File: config.mk
export PLATFORM = asap7
export DESIGN_NAME = alu_op_sequencer
export DESIGN_NICKNAME = d
export VERILOG_FILES = /design/src/rtl/alu_pkg.sv /design/src/rtl/alu_func_decode.sv /design/src/rtl/alu_op_sequencer.sv
export SDC_FILE = /design/constraint.sdc
export NUM_CORES = 1
export LEC_CHECK = 0
export BUFFER_PORTS_ARGS = -buffer_cell BUFx4_ASAP7_75t_R
export CAP_MARGIN = 10
export CORE_ASPECT_RATIO = 1.5
export CORE_MARGIN = 1
export CORE_UTILIZATION = 46
export CORNER = TC
export DETAILED_ROUTE_END_ITERATION = 8
export PLACE_DENSITY = 0.79
export SETUP_SLACK_MARGIN = 40.0
export SLEW_MARGIN = 20
export SYNTH_ARGS = -nofsm -noshare
export SYNTH_HDL_FRONTEND = slang
export SYNTH_SLANG_ARGS = --single-unit
File: constraint.sdc
# times in ps, capacitances in fF
create_clock -name CLK -period 300 [get_ports CLK]
set_input_delay 30 -clock CLK [delete_from_list [all_inputs] [get_ports CLK]]
set_output_delay 30 -clock CLK [all_outputs]
set_load 1 [all_outputs]
File: src/rtl/alu_pkg.sv
// Shared unit select codes and sequencer FSM state encoding for the ALU
// controller slice.
package alu_pkg;

  localparam logic [1:0] UNIT_ARITH = 2'b00;
  localparam logic [1:0] UNIT_LOGIC = 2'b01;
  localparam logic [1:0] UNIT_CMP   = 2'b10;
  localparam logic [1:0] UNIT_SHIFT = 2'b11;

  typedef enum logic [1:0] {
    IDLE  = 2'b00,
    ISSUE = 2'b01,
    WAIT  = 2'b10,
    RESP  = 2'b11
  } state_t;

endpackage

File: src/rtl/alu_func_decode.sv
// Combinational unit decode: unit code to one-hot enable {SHIFT,CMP,Logic,Arith},
// plus a mux that selects that unit's {OUT, Flag} pair.
module alu_func_decode
  import alu_pkg::*;
#(
  parameter int Width = 16
) (
  input  logic [1:0]       i_unit,
  input  logic [Width-1:0] i_arith_out,
  input  logic [Width-1:0] i_logic_out,
  input  logic [Width-1:0] i_cmp_out,
  input  logic [Width-1:0] i_shift_out,
  input  logic             i_arith_flag,
  input  logic             i_logic_flag,
  input  logic             i_cmp_flag,
  input  logic             i_shift_flag,
  output logic [3:0]       o_enable,
  output logic [Width-1:0] o_out,
  output logic             o_flag
);

  always_comb begin
    o_enable = 4'b0000;
    o_out    = '0;
    o_flag   = 1'b0;
    case (i_unit)
      UNIT_ARITH: begin o_enable = 4'b0001; o_out = i_arith_out; o_flag = i_arith_flag; end
      UNIT_LOGIC: begin o_enable = 4'b0010; o_out = i_logic_out; o_flag = i_logic_flag; end
      UNIT_CMP:   begin o_enable = 4'b0100; o_out = i_cmp_out;   o_flag = i_cmp_flag;   end
      UNIT_SHIFT: begin o_enable = 4'b1000; o_out = i_shift_out; o_flag = i_shift_flag; end
      default:    begin o_enable = 4'b0000; o_out = '0;          o_flag = 1'b0;         end
    endcase
  end

endmodule

File: src/rtl/alu_op_sequencer.sv
// Command-to-ALU-unit sequencer: accept, issue one enable pulse, wait for the
// selected unit's flag (or time out), then hold the response until taken.
module alu_op_sequencer
  import alu_pkg::*;
#(
  parameter int Width   = 16,
  parameter int TIMEOUT = 4
) (
  input  logic             CLK,
  input  logic             RST,
  input  logic             cmd_valid,
  output logic             cmd_ready,
  input  logic [Width-1:0] cmd_a,
  input  logic [Width-1:0] cmd_b,
  input  logic [3:0]       cmd_func,
  output logic [Width-1:0] A,
  output logic [Width-1:0] B,
  output logic [1:0]       ALU_FUNC,
  output logic             Arith_Enable,
  output logic             Logic_Enable,
  output logic             CMP_Enable,
  output logic             SHIFT_Enable,
  input  logic [Width-1:0] Arith_OUT,
  input  logic [Width-1:0] Logic_OUT,
  input  logic [Width-1:0] CMP_OUT,
  input  logic [Width-1:0] SHIFT_OUT,
  input  logic             Arith_Flag,
  input  logic             Logic_Flag,
  input  logic             CMP_Flag,
  input  logic             SHIFT_Flag,
  output logic             rsp_valid,
  input  logic             rsp_ready,
  output logic [Width-1:0] rsp_data,
  output logic             rsp_err
);

  localparam int CntW = $clog2(TIMEOUT + 1);
  localparam logic [CntW-1:0] CNT_LIM = CntW'(TIMEOUT);

  state_t           r_state;
  logic             r_cmd_ready;
  logic [Width-1:0] r_a;
  logic [Width-1:0] r_b;
  logic [1:0]       r_func;
  logic [1:0]       r_unit;
  logic [3:0]       r_enable;
  logic [CntW-1:0]  r_cnt;
  logic             r_rsp_valid;
  logic [Width-1:0] r_rsp_data;
  logic             r_rsp_err;

  logic [1:0]       w_unit;
  logic [3:0]       w_enable;
  logic [Width-1:0] w_out;
  logic             w_flag;
  logic [CntW-1:0]  w_cnt_nxt;

  // Enables are decoded from the incoming command; flags from the latched one.
  assign w_unit    = (r_state == IDLE) ? cmd_func[3:2] : r_unit;
  assign w_cnt_nxt = (r_cnt == CNT_LIM) ? r_cnt : r_cnt + 1'b1;

  alu_func_decode #(.Width(Width)) u_decode (
    .i_unit       (w_unit),
    .i_arith_out  (Arith_OUT),
    .i_logic_out  (Logic_OUT),
    .i_cmp_out    (CMP_OUT),
    .i_shift_out  (SHIFT_OUT),
    .i_arith_flag (Arith_Flag),
    .i_logic_flag (Logic_Flag),
    .i_cmp_flag   (CMP_Flag),
    .i_shift_flag (SHIFT_Flag),
    .o_enable     (w_enable),
    .o_out        (w_out),
    .o_flag       (w_flag)
  );

  always_ff @(posedge CLK or posedge RST) begin
    if (RST) begin
      r_state     <= IDLE;
      r_cmd_ready <= 1'b0;
      r_a         <= '0;
      r_b         <= '0;
      r_func      <= 2'b00;
      r_unit      <= 2'b00;
      r_enable    <= 4'b0000;
      r_cnt       <= '0;
      r_rsp_valid <= 1'b0;
      r_rsp_data  <= '0;
      r_rsp_err   <= 1'b0;
    end else begin
      case (r_state)
        IDLE: begin
          if (!r_cmd_ready) begin
            r_cmd_ready <= 1'b1;
          end else if (cmd_valid) begin
            r_a         <= cmd_a;
            r_b         <= cmd_b;
            r_func      <= cmd_func[1:0];
            r_unit      <= cmd_func[3:2];
            r_enable    <= w_enable;
            r_cmd_ready <= 1'b0;
            r_state     <= ISSUE;
          end
        end
        ISSUE: begin
          r_enable <= 4'b0000;
          r_state  <= WAIT;
        end
        WAIT: begin
          if (w_flag) begin
            r_rsp_data  <= w_out;
            r_rsp_err   <= 1'b0;
            r_rsp_valid <= 1'b1;
            r_state     <= RESP;
          end else begin
            r_cnt <= w_cnt_nxt;
            if (w_cnt_nxt == CNT_LIM) begin
              r_rsp_data  <= '0;
              r_rsp_err   <= 1'b1;
              r_rsp_valid <= 1'b1;
              r_state     <= RESP;
            end
          end
        end
        RESP: begin
          if (rsp_ready) begin
            r_rsp_valid <= 1'b0;
            r_cnt       <= '0;
            r_cmd_ready <= 1'b1;
            r_state     <= IDLE;
          end
        end
        default: r_state <= IDLE;
      endcase
    end
  end

  assign cmd_ready    = r_cmd_ready;
  assign A            = r_a;
  assign B            = r_b;
  assign ALU_FUNC     = r_func;
  assign Arith_Enable = r_enable[0];
  assign Logic_Enable = r_enable[1];
  assign CMP_Enable   = r_enable[2];
  assign SHIFT_Enable = r_enable[3];
  assign rsp_valid    = r_rsp_valid;
  assign rsp_data     = r_rsp_data;
  assign rsp_err      = r_rsp_err;

endmodule

## After elaboration in Yosys (flattened, before gate mapping)

Index checks and enable logic that the tools add are counted.

| storage, ports and cells | value |
|---|---|
| logic and storage cells | 66 |
| register bits | 64 |
| bits of input ports | 108 |
| output and inout port bits | 57 |

| cells by class | value |
|---|---|
| reduce and logical (&&, ||, !) cells | 13 |
| $add $sub $neg | 1 |
| multiplexer cells | 28 |
| equality and inequality tests | 13 |

Operator list:

| cell | number |
|---|---|
| 16-bit one-hot mux with 4 select lines | 1 |
| 16-bit two-way mux | 2 |
| 4-bit one-hot mux with 4 select lines | 1 |
| 2-bit two-way mux | 6 |
| 3-bit AND reduction | 4 |
| 3-bit two-way mux | 3 |
| 2-bit == test (second input constant) | 4 |
| 4-bit two-way mux | 2 |
| 2-bit inequality test (second input constant) | 4 |
| 2-bit one-hot mux with 4 select lines | 1 |
| 4-bit one-hot mux with 2 select lines | 1 |
| 2-bit nonzero test | 4 |
| 1-bit two-way mux | 7 |
| 3-bit == test (second input constant) | 2 |
| 3-bit one-hot mux with 2 select lines | 1 |
| 2-bit by 1-bit == test with 1-bit output (second input constant) | 2 |
| 2-bit zero test | 2 |
| 1-bit one-hot mux with 2 select lines | 2 |
| 1-bit one-hot mux with 4 select lines | 1 |
| 2-bit AND reduction | 2 |
| 4-bit AND reduction | 1 |
| 3-bit by 1-bit adder with 3-bit output (second input constant) | 1 |
| 3-bit by 2-bit inequality test with 1-bit output (second input constant) | 1 |

## Logic depth before layout (Yosys ltp)

Gate-level depths: netlist (run 1).

| logic depth | value |
|---|---|
| depth in word-level cells | 7 |
| depth in mapped cells | 9 |
| mapped depth without buffers | 6 |

## Hierarchy

A second synthesis (run 1) with hierarchy kept.

| unflattened totals | value |
|---|---|
| cells, all modules | 408 |
| area, all modules | 54.281 um^2 |

Modules (own cells, without submodules):

| module | times used | cells an instance | area an instance (um^2) | sequential area each (um^2) |
|---|---|---|---|---|
| alu_op_sequencer | 1 | 273 | 41.261 | 24.261 |
| alu_func_decode | 1 | 135 | 13.020 | 0.000 |

## Least setup slack after synthesis (run 1)

Ideal clock, no wire load.

| timing path | value |
|---|---|
| kind | register -> register |
| start point | register r_state[1] |
| end point | register r_rsp_data[15] (netlist: rsp_data[15]) |
| data arrival time | 324.9 ps |
| data required time | 279.1 ps |
| setup time | 20.9 ps |
| setup slack | -45.8 ps |
| stages on the path, launching flop included | 10 |
| clock period less this slack | 345.8 ps |
| buffers on the path | 3 |
| cell sequence | DFFASRHQNx1 NAND2x2 OR2x6 BUFx12f AND3x2 AO221x1 BUFx6f AND4x2 BUFx6f AO32x2 |

| between the ends | value |
|---|---|
| longest elaborated chain between the ends | 6 |
| elaborated cells between the ends (all ways) | 12 |
| those cells by class | 4 x eq/ne; 4 x mux; 4 x reduce/logical |

Ends and longest elaborated chain:

| element | line | source |
|---|---|---|
| from (decl) | alu_op_sequencer.sv:40 | `state_t r_state;` |
| from (signal assigned) | alu_op_sequencer.sv:79 | `r_state <= IDLE;` |
| from (signal assigned) | alu_op_sequencer.sv:102 | `r_state <= ISSUE;` |
| from (signal assigned) | alu_op_sequencer.sv:107 | `r_state <= WAIT;` |
| 2-bit zero test | alu_op_sequencer.sv:59 | `assign w_unit = (r_state == IDLE) ? cmd_func[3:2] : r_unit;` |
| 2-bit two-way mux | alu_op_sequencer.sv:59 |  |
| 2-bit == test (tied with other cells) | alu_func_decode.sv:26 | `case (i_unit)` |
| 1-bit one-hot mux with 4 select lines | alu_func_decode.sv:26 |  |
| 2-bit nonzero test (no line) | - |  |
| 2-bit AND reduction (no line) | - |  |
| to (signal assigned) | alu_op_sequencer.sv:111 | `r_rsp_data <= w_out;` |
| to (decl) | alu_op_sequencer.sv:49 | `logic [Width-1:0] r_rsp_data;` |

Parallel ways exist; a longest one is shown, timed or not.
A chain may end at the register's enable or synchronous reset.

## Worst setup path after layout (run 1)

| timing path | value |
|---|---|
| start point | register r_state[0] |
| end point | register r_cnt[0] |

| between the ends | value |
|---|---|
| longest elaborated chain between the ends | 6 |
| elaborated cells between the ends (all ways) | 14 |
| those cells by class | 7 x eq/ne; 3 x mux; 4 x reduce/logical |

Ends and longest elaborated chain:

| element | line | source |
|---|---|---|
| 2-bit zero test | alu_op_sequencer.sv:59 |  |
| 2-bit two-way mux | alu_op_sequencer.sv:59 |  |
| 2-bit == test (tied with other cells) | alu_func_decode.sv:26 |  |
| 1-bit one-hot mux with 4 select lines | alu_func_decode.sv:26 |  |
| 2-bit inequality test (no line) | - |  |
| 3-bit AND reduction (no line) | - |  |
| to (signal assigned) | alu_op_sequencer.sv:116 | `r_cnt <= w_cnt_nxt;` |
| to (decl) | alu_op_sequencer.sv:47 | `logic [CntW-1:0] r_cnt;` |

Parallel ways exist; a longest one is shown, timed or not.

==> results.py, run 1 <==
metrics = {
    "outcome": {
        "status": "complete, no violations",
    },
    "synthesis": {
        "synthAdderAreaFrac_pct": 0,
        "synth-simple-area-share_pct": 20.36,
        "ys_ff_latch": 64,
        "yosysWarningCount": 1,
        "ys_seq_area_share_pct": 45.71,
        "syn_area_per_cell_um2": 0.1364,
        "synth_top_area_share_pct": 45.71,
        "synth_ff_type": "DFFASRHQNx1",
        "netlist_instances": 389,
        "synth_area_leaders": "DFFASRHQNx1, OA21x2, OR3x1",
        "synth_xor_area_share_pct": 0,
        "synthTopCellsByCount": "DFFASRHQNx1, INVx1, OA21x2, OR3x1, AND3x1",
        "ys_types": 28,
        "synthArstFlopShare_pct": 100.0,
        "synth-compound-area-share_pct": 23.38,
        "synth_comb_area_leader": "compound AO/OA/AOI/OAI gates",
        "synth_area_um2": 53.07,
        "yosys.area.top_type": "DFFASRHQNx1",
    },
    "power": {
        "sequentialPowerShare_pct": 27.6,
        "swShare_pct": 34.16,
        "p_sw_uw": 591.1,
        "p_int_mw": 1.139,
        "p_comb_share_pct": 60.6,
        "p_per_area_nw_per_um2": 22030,
        "peakVddDrop_mv": 6.414,
        "p_leak_nw": 61.29,
        "p_clk_share_pct": 11.8,
    },
    "cells_and_area": {
        "nNetsFinal": 736,
        "final_layout_size_suffix_gt1_share_pct": 47.39,
        "num_antenna_cells": 0,
        "areaGrowthSynthToFinish_pct": 48.05,
    },
    "clocking": {
        "clk_latency_ps": 63,
        "clk_root_buffer_cell": "BUFx4",
        "clockBufferDepth": 2,
        "htreeDepth": 3,
        "tritoncts": "done",
        "cts_sinks": 64,
        "cts_buffers": 9,
        "clk_pin_slew_ps": 22,
    },
    "floorplanning": {
        "pin_count": 165,
        "dieArea_um2": 163.2,
        "die_x_um": 10.77,
        "rows": 48,
        "die-height_um": 15.16,
        "initial_utilization_pct": 47.10,
        "coreArea_um2": 112.7,
    },
    "global_route": {
        "grt_pass1_wl_mm": 2.131,
        "grt_max_degree": 39,
        "grt-ovfl-total": 0,
        "grt.total_usage_pct": 10.25,
        "grt_pass1_vias": 4415,
    },
    "detailed_routing": {
        "wl_m4_um": 186,
        "firstDrtPassIters": 4,
        "drt-m2-wl_um": 435,
        "dr_total_vias": 4574,
        "antenna_left": 0,
        "first_iter_violations": 155,
        "dr_wl_m3_um": 689,
        "route.detailed.drc": 0,
        "routed_wl_mm": 1.370,
        "via_per_inst": 6.274,
        "routedWlPerCell_um": 1.879,
    },
    "place": {
        "place_worst_setup_slack_ps": -8.257,
        "gp_congestion": 0.5403,
        "port-buffer-count": 164,
        "place_hpwl_mm": 1.047,
    },
    "timing": {
        "period_needed_ps": 297.4,
        "finClkSkew_ps": 4.195,
        "worst_pin_slew_ps": 132.1,
        "finalMaxSlewViolations": 0,
        "maxSlewHeadroom_pct": 58.71,
        "max_freq_ghz": 3.362,
        "grt_setup_unrepaired": "true",
        "setup_viol": 0,
        "hold_violations": 0,
        "worst_slack_ps": 2.572,
        "finalSetupTns_ps": 0,
        "fin_crit_sh_pct": 99.14,
    },
    "critical_path": {
        "critPathRequiredTime_ps": 346,
        "endpoint_kind": "flop",
        "cp-start-kind": "flop",
        "critPathKind": "reg -> reg",
        "arrival_ps": 344,
        "path_max_fanout": 6,
    },
    "run": {
        "max_cap_violations": 0,
    },
    "hold_path": {
        "hold_path_class": "in -> reg",
    },
}
[critical path: stages (launching register included)]
cell	delay, ps
DFFASRHQNx1	72
NAND2x2	31
OR2x6	32
AND3x4	28
AO221x1	33
BUFx3	32
AND4x1	31
AO221x1	21
[layout by cell type (no fill, tap or decap), types with 17 or more instances in the layout]
| master | netlist | final |
|---|---|---|
| AND3x1 | 35 | 34 |
| AO21x1 | 21 | 21 |
| AO221x1 | 21 | 21 |
| BUFx3 | 1 | 17 |
| BUFx4 | 0 | 173 |
| DFFASRHQNx1 | 64 | 64 |
| INVx1 | 64 | 62 |
| OA21x2 | 40 | 40 |
| OR2x2 | 18 | 18 |
| OR3x1 | 38 | 38 |
| TIEHIx1 | 1 | 64 |
[kinds of logic (layout without fill, tap and decap cells)]
kind of cell	count (synthesis)	count (layout)
buffers and inverters	96	275
other	1	64
AOI/OAI and AO/OA	109	109
DFF	64	64
and+or+nand+nor	119	121
[power by group through the flow]
stage                     sequential (mW)  combinational [mW]  clock [mW]
after global routing                0.483                1.10       0.213
after CTS                           0.478                1.03       0.204
after detailed placement            0.486               0.994           0
after global placement              0.483               0.983           0
after floorplan                     0.481               0.704           0
final                               0.477                1.05       0.204
[stage by stage]
stage / instances / total power [mW] / area, um2 / hold slack, ps / utilization [%]
finish: 729 / 1.731 / 78.57 / 2.854 / 69.73
global route: 729 / 1.792 / 78.57 / 1.767 / 69.73
CTS: 726 / 1.716 / 77.86 / 2.336 / 69.10
detailed placement: 702 / 1.480 / 74.82 / 65.80 / 66.41
global placement: 702 / 1.466 / 74.82 / 65.71 / 66.41
floorplan: 452 / 1.185 / 56.07 / 40.15 / -
[flip-flops by register name (all words and copies together), names as in the netlist]
| register | cells |
|---|---|
| A | 16 |
| ALU_FUNC | 2 |
| B | 16 |
| cmd_ready | 1 |
| r_cnt | 3 |
| r_enable | 4 |
| r_state | 2 |
| r_unit | 2 |
| rsp_data | 16 |
| rsp_err | 1 |
| rsp_valid | 1 |
[per-layer routing]
metal  share of wire, %  track usage (%)  vias to the layer above
M7                    0                0                        -
M6                    0                0                        0
M5                  4.2            3.478                        0
M4                   14            6.020                       59
M3                   50            21.05                      296
M2                   32            19.78                     2454
M1                    -                -                     1765
[timing repair]
item	4_1_cts	5_1_grt
gates cloned	3	1
gates resized for setup	12	13
hold buffers	3	0
hold endpoints to repair	6	0
pin swaps	25	14
setup buffers	2	2
setup endpoints to repair	60	60
[final cells by class]
class                      instances  area [um2]
tie                               64       2.799
tap                               96       2.799
clock inverter                     3      0.2333
multi-input combinational        230       23.78
fill                             610       34.10
sequential                        64       24.26
timing repair buffer             195       20.16
inverter                          64       2.829
clock buffer                      13       1.706
[path summary, 6_finish.rpt]
check | startpoint | end | slack (ps) | depth (start not counted)
max | r_state[0] | r_cnt[0] | 3 | 7
min | rsp_ready | r_state[0] | 3 | 3
max reg2reg | r_state[0] | r_cnt[0] | 3 | 7
min reg2reg | rsp_data[0] | rsp_data[0] | 67 | 2
max in group asynchronous | RST | B[9] | 188 | 4
min in group asynchronous | RST | rsp_data[12] | 16 | 3
No activity file was read; power rests on OpenSTA's default activity.
==> inputs of run 2 (changes only) <==
--- a/config.mk
+++ b/config.mk
@@ -9,10 +9,10 @@
 export CAP_MARGIN = 10
 export CORE_ASPECT_RATIO = 1.5
 export CORE_MARGIN = 1
-export CORE_UTILIZATION = 46
+export CORE_UTILIZATION = 35
 export CORNER = TC
 export DETAILED_ROUTE_END_ITERATION = 8
-export PLACE_DENSITY = 0.79
+export PLACE_DENSITY = 0.61
 export SETUP_SLACK_MARGIN = 40.0
 export SLEW_MARGIN = 20
 export SYNTH_ARGS = -nofsm -noshare
==> constraint.sdc (replaced) <==
# times in ps, capacitances in fF
create_clock -name CLK -period 380 [get_ports CLK]
set_input_delay 38 -clock CLK [delete_from_list [all_inputs] [get_ports CLK]]
set_output_delay 38 -clock CLK [all_outputs]
set_load 1 [all_outputs]
==> results.py, run 2 (synthesis gave the netlist of run 1 again) <==
metrics = {
    "outcome": {
        "status": "complete, no violations",
    },
    "critical_path": {
        "critPathKind": "reg -> reg",
        "critPathRequiredTime_ps": 423,
        "reg2regPathDepth": 7,
        "cp-start-kind": "flop",
        "critPathSlowestCell": "DFFASRHQNx1",
        "cp_cell_sequence": "NAND2x2, NAND2x2, NAND2x2, AO221x2, AND4x2, BUFx6f, AO32x2",
        "endpoint_kind": "flop",
        "critPathMostFrequentCell": "NAND2x2",
        "arrival_ps": 372,
        "path_max_fanout": 10,
        "max_stage_delay_ps": 72,
    },
    "timing": {
        "period_needed_ps": 328.4,
        "finClkSkew_ps": 3.495,
        "max_freq_ghz": 3.045,
        "hold_violations": 0,
        "maxSlewHeadroom_pct": 58.43,
        "setup_viol": 0,
        "whs_ps": 4.055,
        "worst_slack_ps": 51.59,
        "worst_pin_slew_ps": 133.0,
        "finalSetupTns_ps": 0,
        "fin_crit_sh_pct": 86.42,
        "finalMaxSlewViolations": 0,
        "grt_setup_unrepaired": "false",
    },
    "global_route": {
        "grt.total_usage_pct": 8.388,
        "grt_pass1_vias": 4384,
        "grt_pass1_wl_mm": 2.197,
        "grt_max_degree": 40,
        "grt-ovfl-total": 0,
    },
    "cells_and_area": {
        "mostFrequentLayoutCell": "BUFx4",
        "final_layout_size_suffix_gt1_share_pct": 46.03,
        "nNetsFinal": 723,
        "multi_input_area_um2": 23.55,
        "finalNonFillerCells": 727,
        "num_antenna_cells": 0,
        "areaGrowthSynthToFinish_pct": 44.18,
        "final_cell_mix": "BUFx4, DFFASRHQNx1, TIEHIx1",
        "fillCellCount": 856,
        "seq_area_um2": 24.26,
        "fin_area_um2": 76.52,
        "finish.utilization_pct": 51.58,
    },
    "place": {
        "port-buffer-count": 164,
        "place_worst_setup_slack_ps": 0.9284,
        "place_hpwl_mm": 1.108,
        "placed_cell_area_um2": 74.24,
        "gp_congestion": 0.5645,
        "place_inst": 706,
    },
    "clocking": {
        "clk_pin_slew_ps": 20,
        "tritoncts": "done",
        "cts.hold.buffers_added": 0,
        "clk_root_buffer_cell": "BUFx4",
        "clockBufferDepth": 2,
        "cts_sinks": 64,
        "cts_buffers": 9,
        "htreeDepth": 3,
        "clk_latency_ps": 61,
    },
    "detailed_routing": {
        "routedWlPerCell_um": 1.919,
        "dr_total_vias": 4376,
        "first_iter_violations": 174,
        "via_per_inst": 6.019,
        "routed_wl_mm": 1.395,
        "firstDrtPassIters": 4,
        "antenna_left": 0,
        "route.detailed.drc": 0,
    },
    "power": {
        "p_leak_nw": 57.32,
        "power_mw": 1.281,
        "p_per_area_nw_per_um2": 16740,
        "peakVddDrop_mv": 5.023,
    },
    "floorplanning": {
        "die_x_um": 12.05,
        "initial_utilization_pct": 35.77,
        "coreArea_um2": 148.4,
        "dieArea_um2": 205.9,
        "die-height_um": 17.08,
        "pin_count": 165,
        "rows": 55,
    },
    "hold_path": {
        "hold_path_class": "in -> async",
    },
    "run": {
        "max_cap_violations": 0,
    },
}
[run 2: cell count changes in the layout (fill, tap and decap cells not counted), moves of 2 or more]
cell,delta
BUFx10,-4
BUFx6f,-4
AO221x1,-2
BUFx4f,-2
AO221x2,+2
AND4x2,-2
[run 2: report_power, final]
group          total (mW)  switching (mW)  internal [mW]
Combinational       0.783           0.341          0.442
Clock               0.121          0.0638         0.0574
Sequential          0.377          0.0357          0.341
Total                1.28           0.440          0.840
[run 2: worst max-delay path, delay by kind of cell (launching register included)]
| kind | cells | cell delay [ps] |
|---|---|---|
| DFF | 1 | 72 |
| AOI/OAI and AO/OA | 2 | 78 |
| and+or+nand+nor | 4 | 134 |
| buffers and inverters | 1 | 22 |
[run 2: worst paths after layout]
check	slack, ps	start	endpoint
max	52	r_state[0]	rsp_data[13]
min	4	RST	A[15]
max reg2reg	52	r_state[0]	rsp_data[13]
min reg2reg	68	r_enable[3]	r_enable[3]
max in group asynchronous	282	RST	rsp_data[2]
min in group CLK	7	cmd_func[3]	r_unit[1]
[run 2: cell type report]
class                           count  area share [%]
Timing Repair Buffer              183           24.28
Clock inverter                      1         0.09527
Inverter                           64           3.678
Tie cell                           64           3.659
Multi-Input combinational cell    229           30.77
Sequential cell                    64           31.71
Clock buffer                       12           1.620
Tap cell                          110           4.192
[run 2: timing repair]
| item | CTS | global route |
|---|---|---|
| setup buffers | 3 | 4 |
| pin swaps | 1 | 3 |
| cloned | 0 | 1 |
| gates resized for setup | 2 | 2 |
| endpoints found under the setup margin | 18 | 16 |
[run 2: layer usage]
layer / routed length [um] / track usage (%)
M7: 0 / 0
M6: 0 / 0
M5: 61 / 2.696
M4: 163 / 4.968
M3: 705 / 17.60
M2: 464 / 15.78
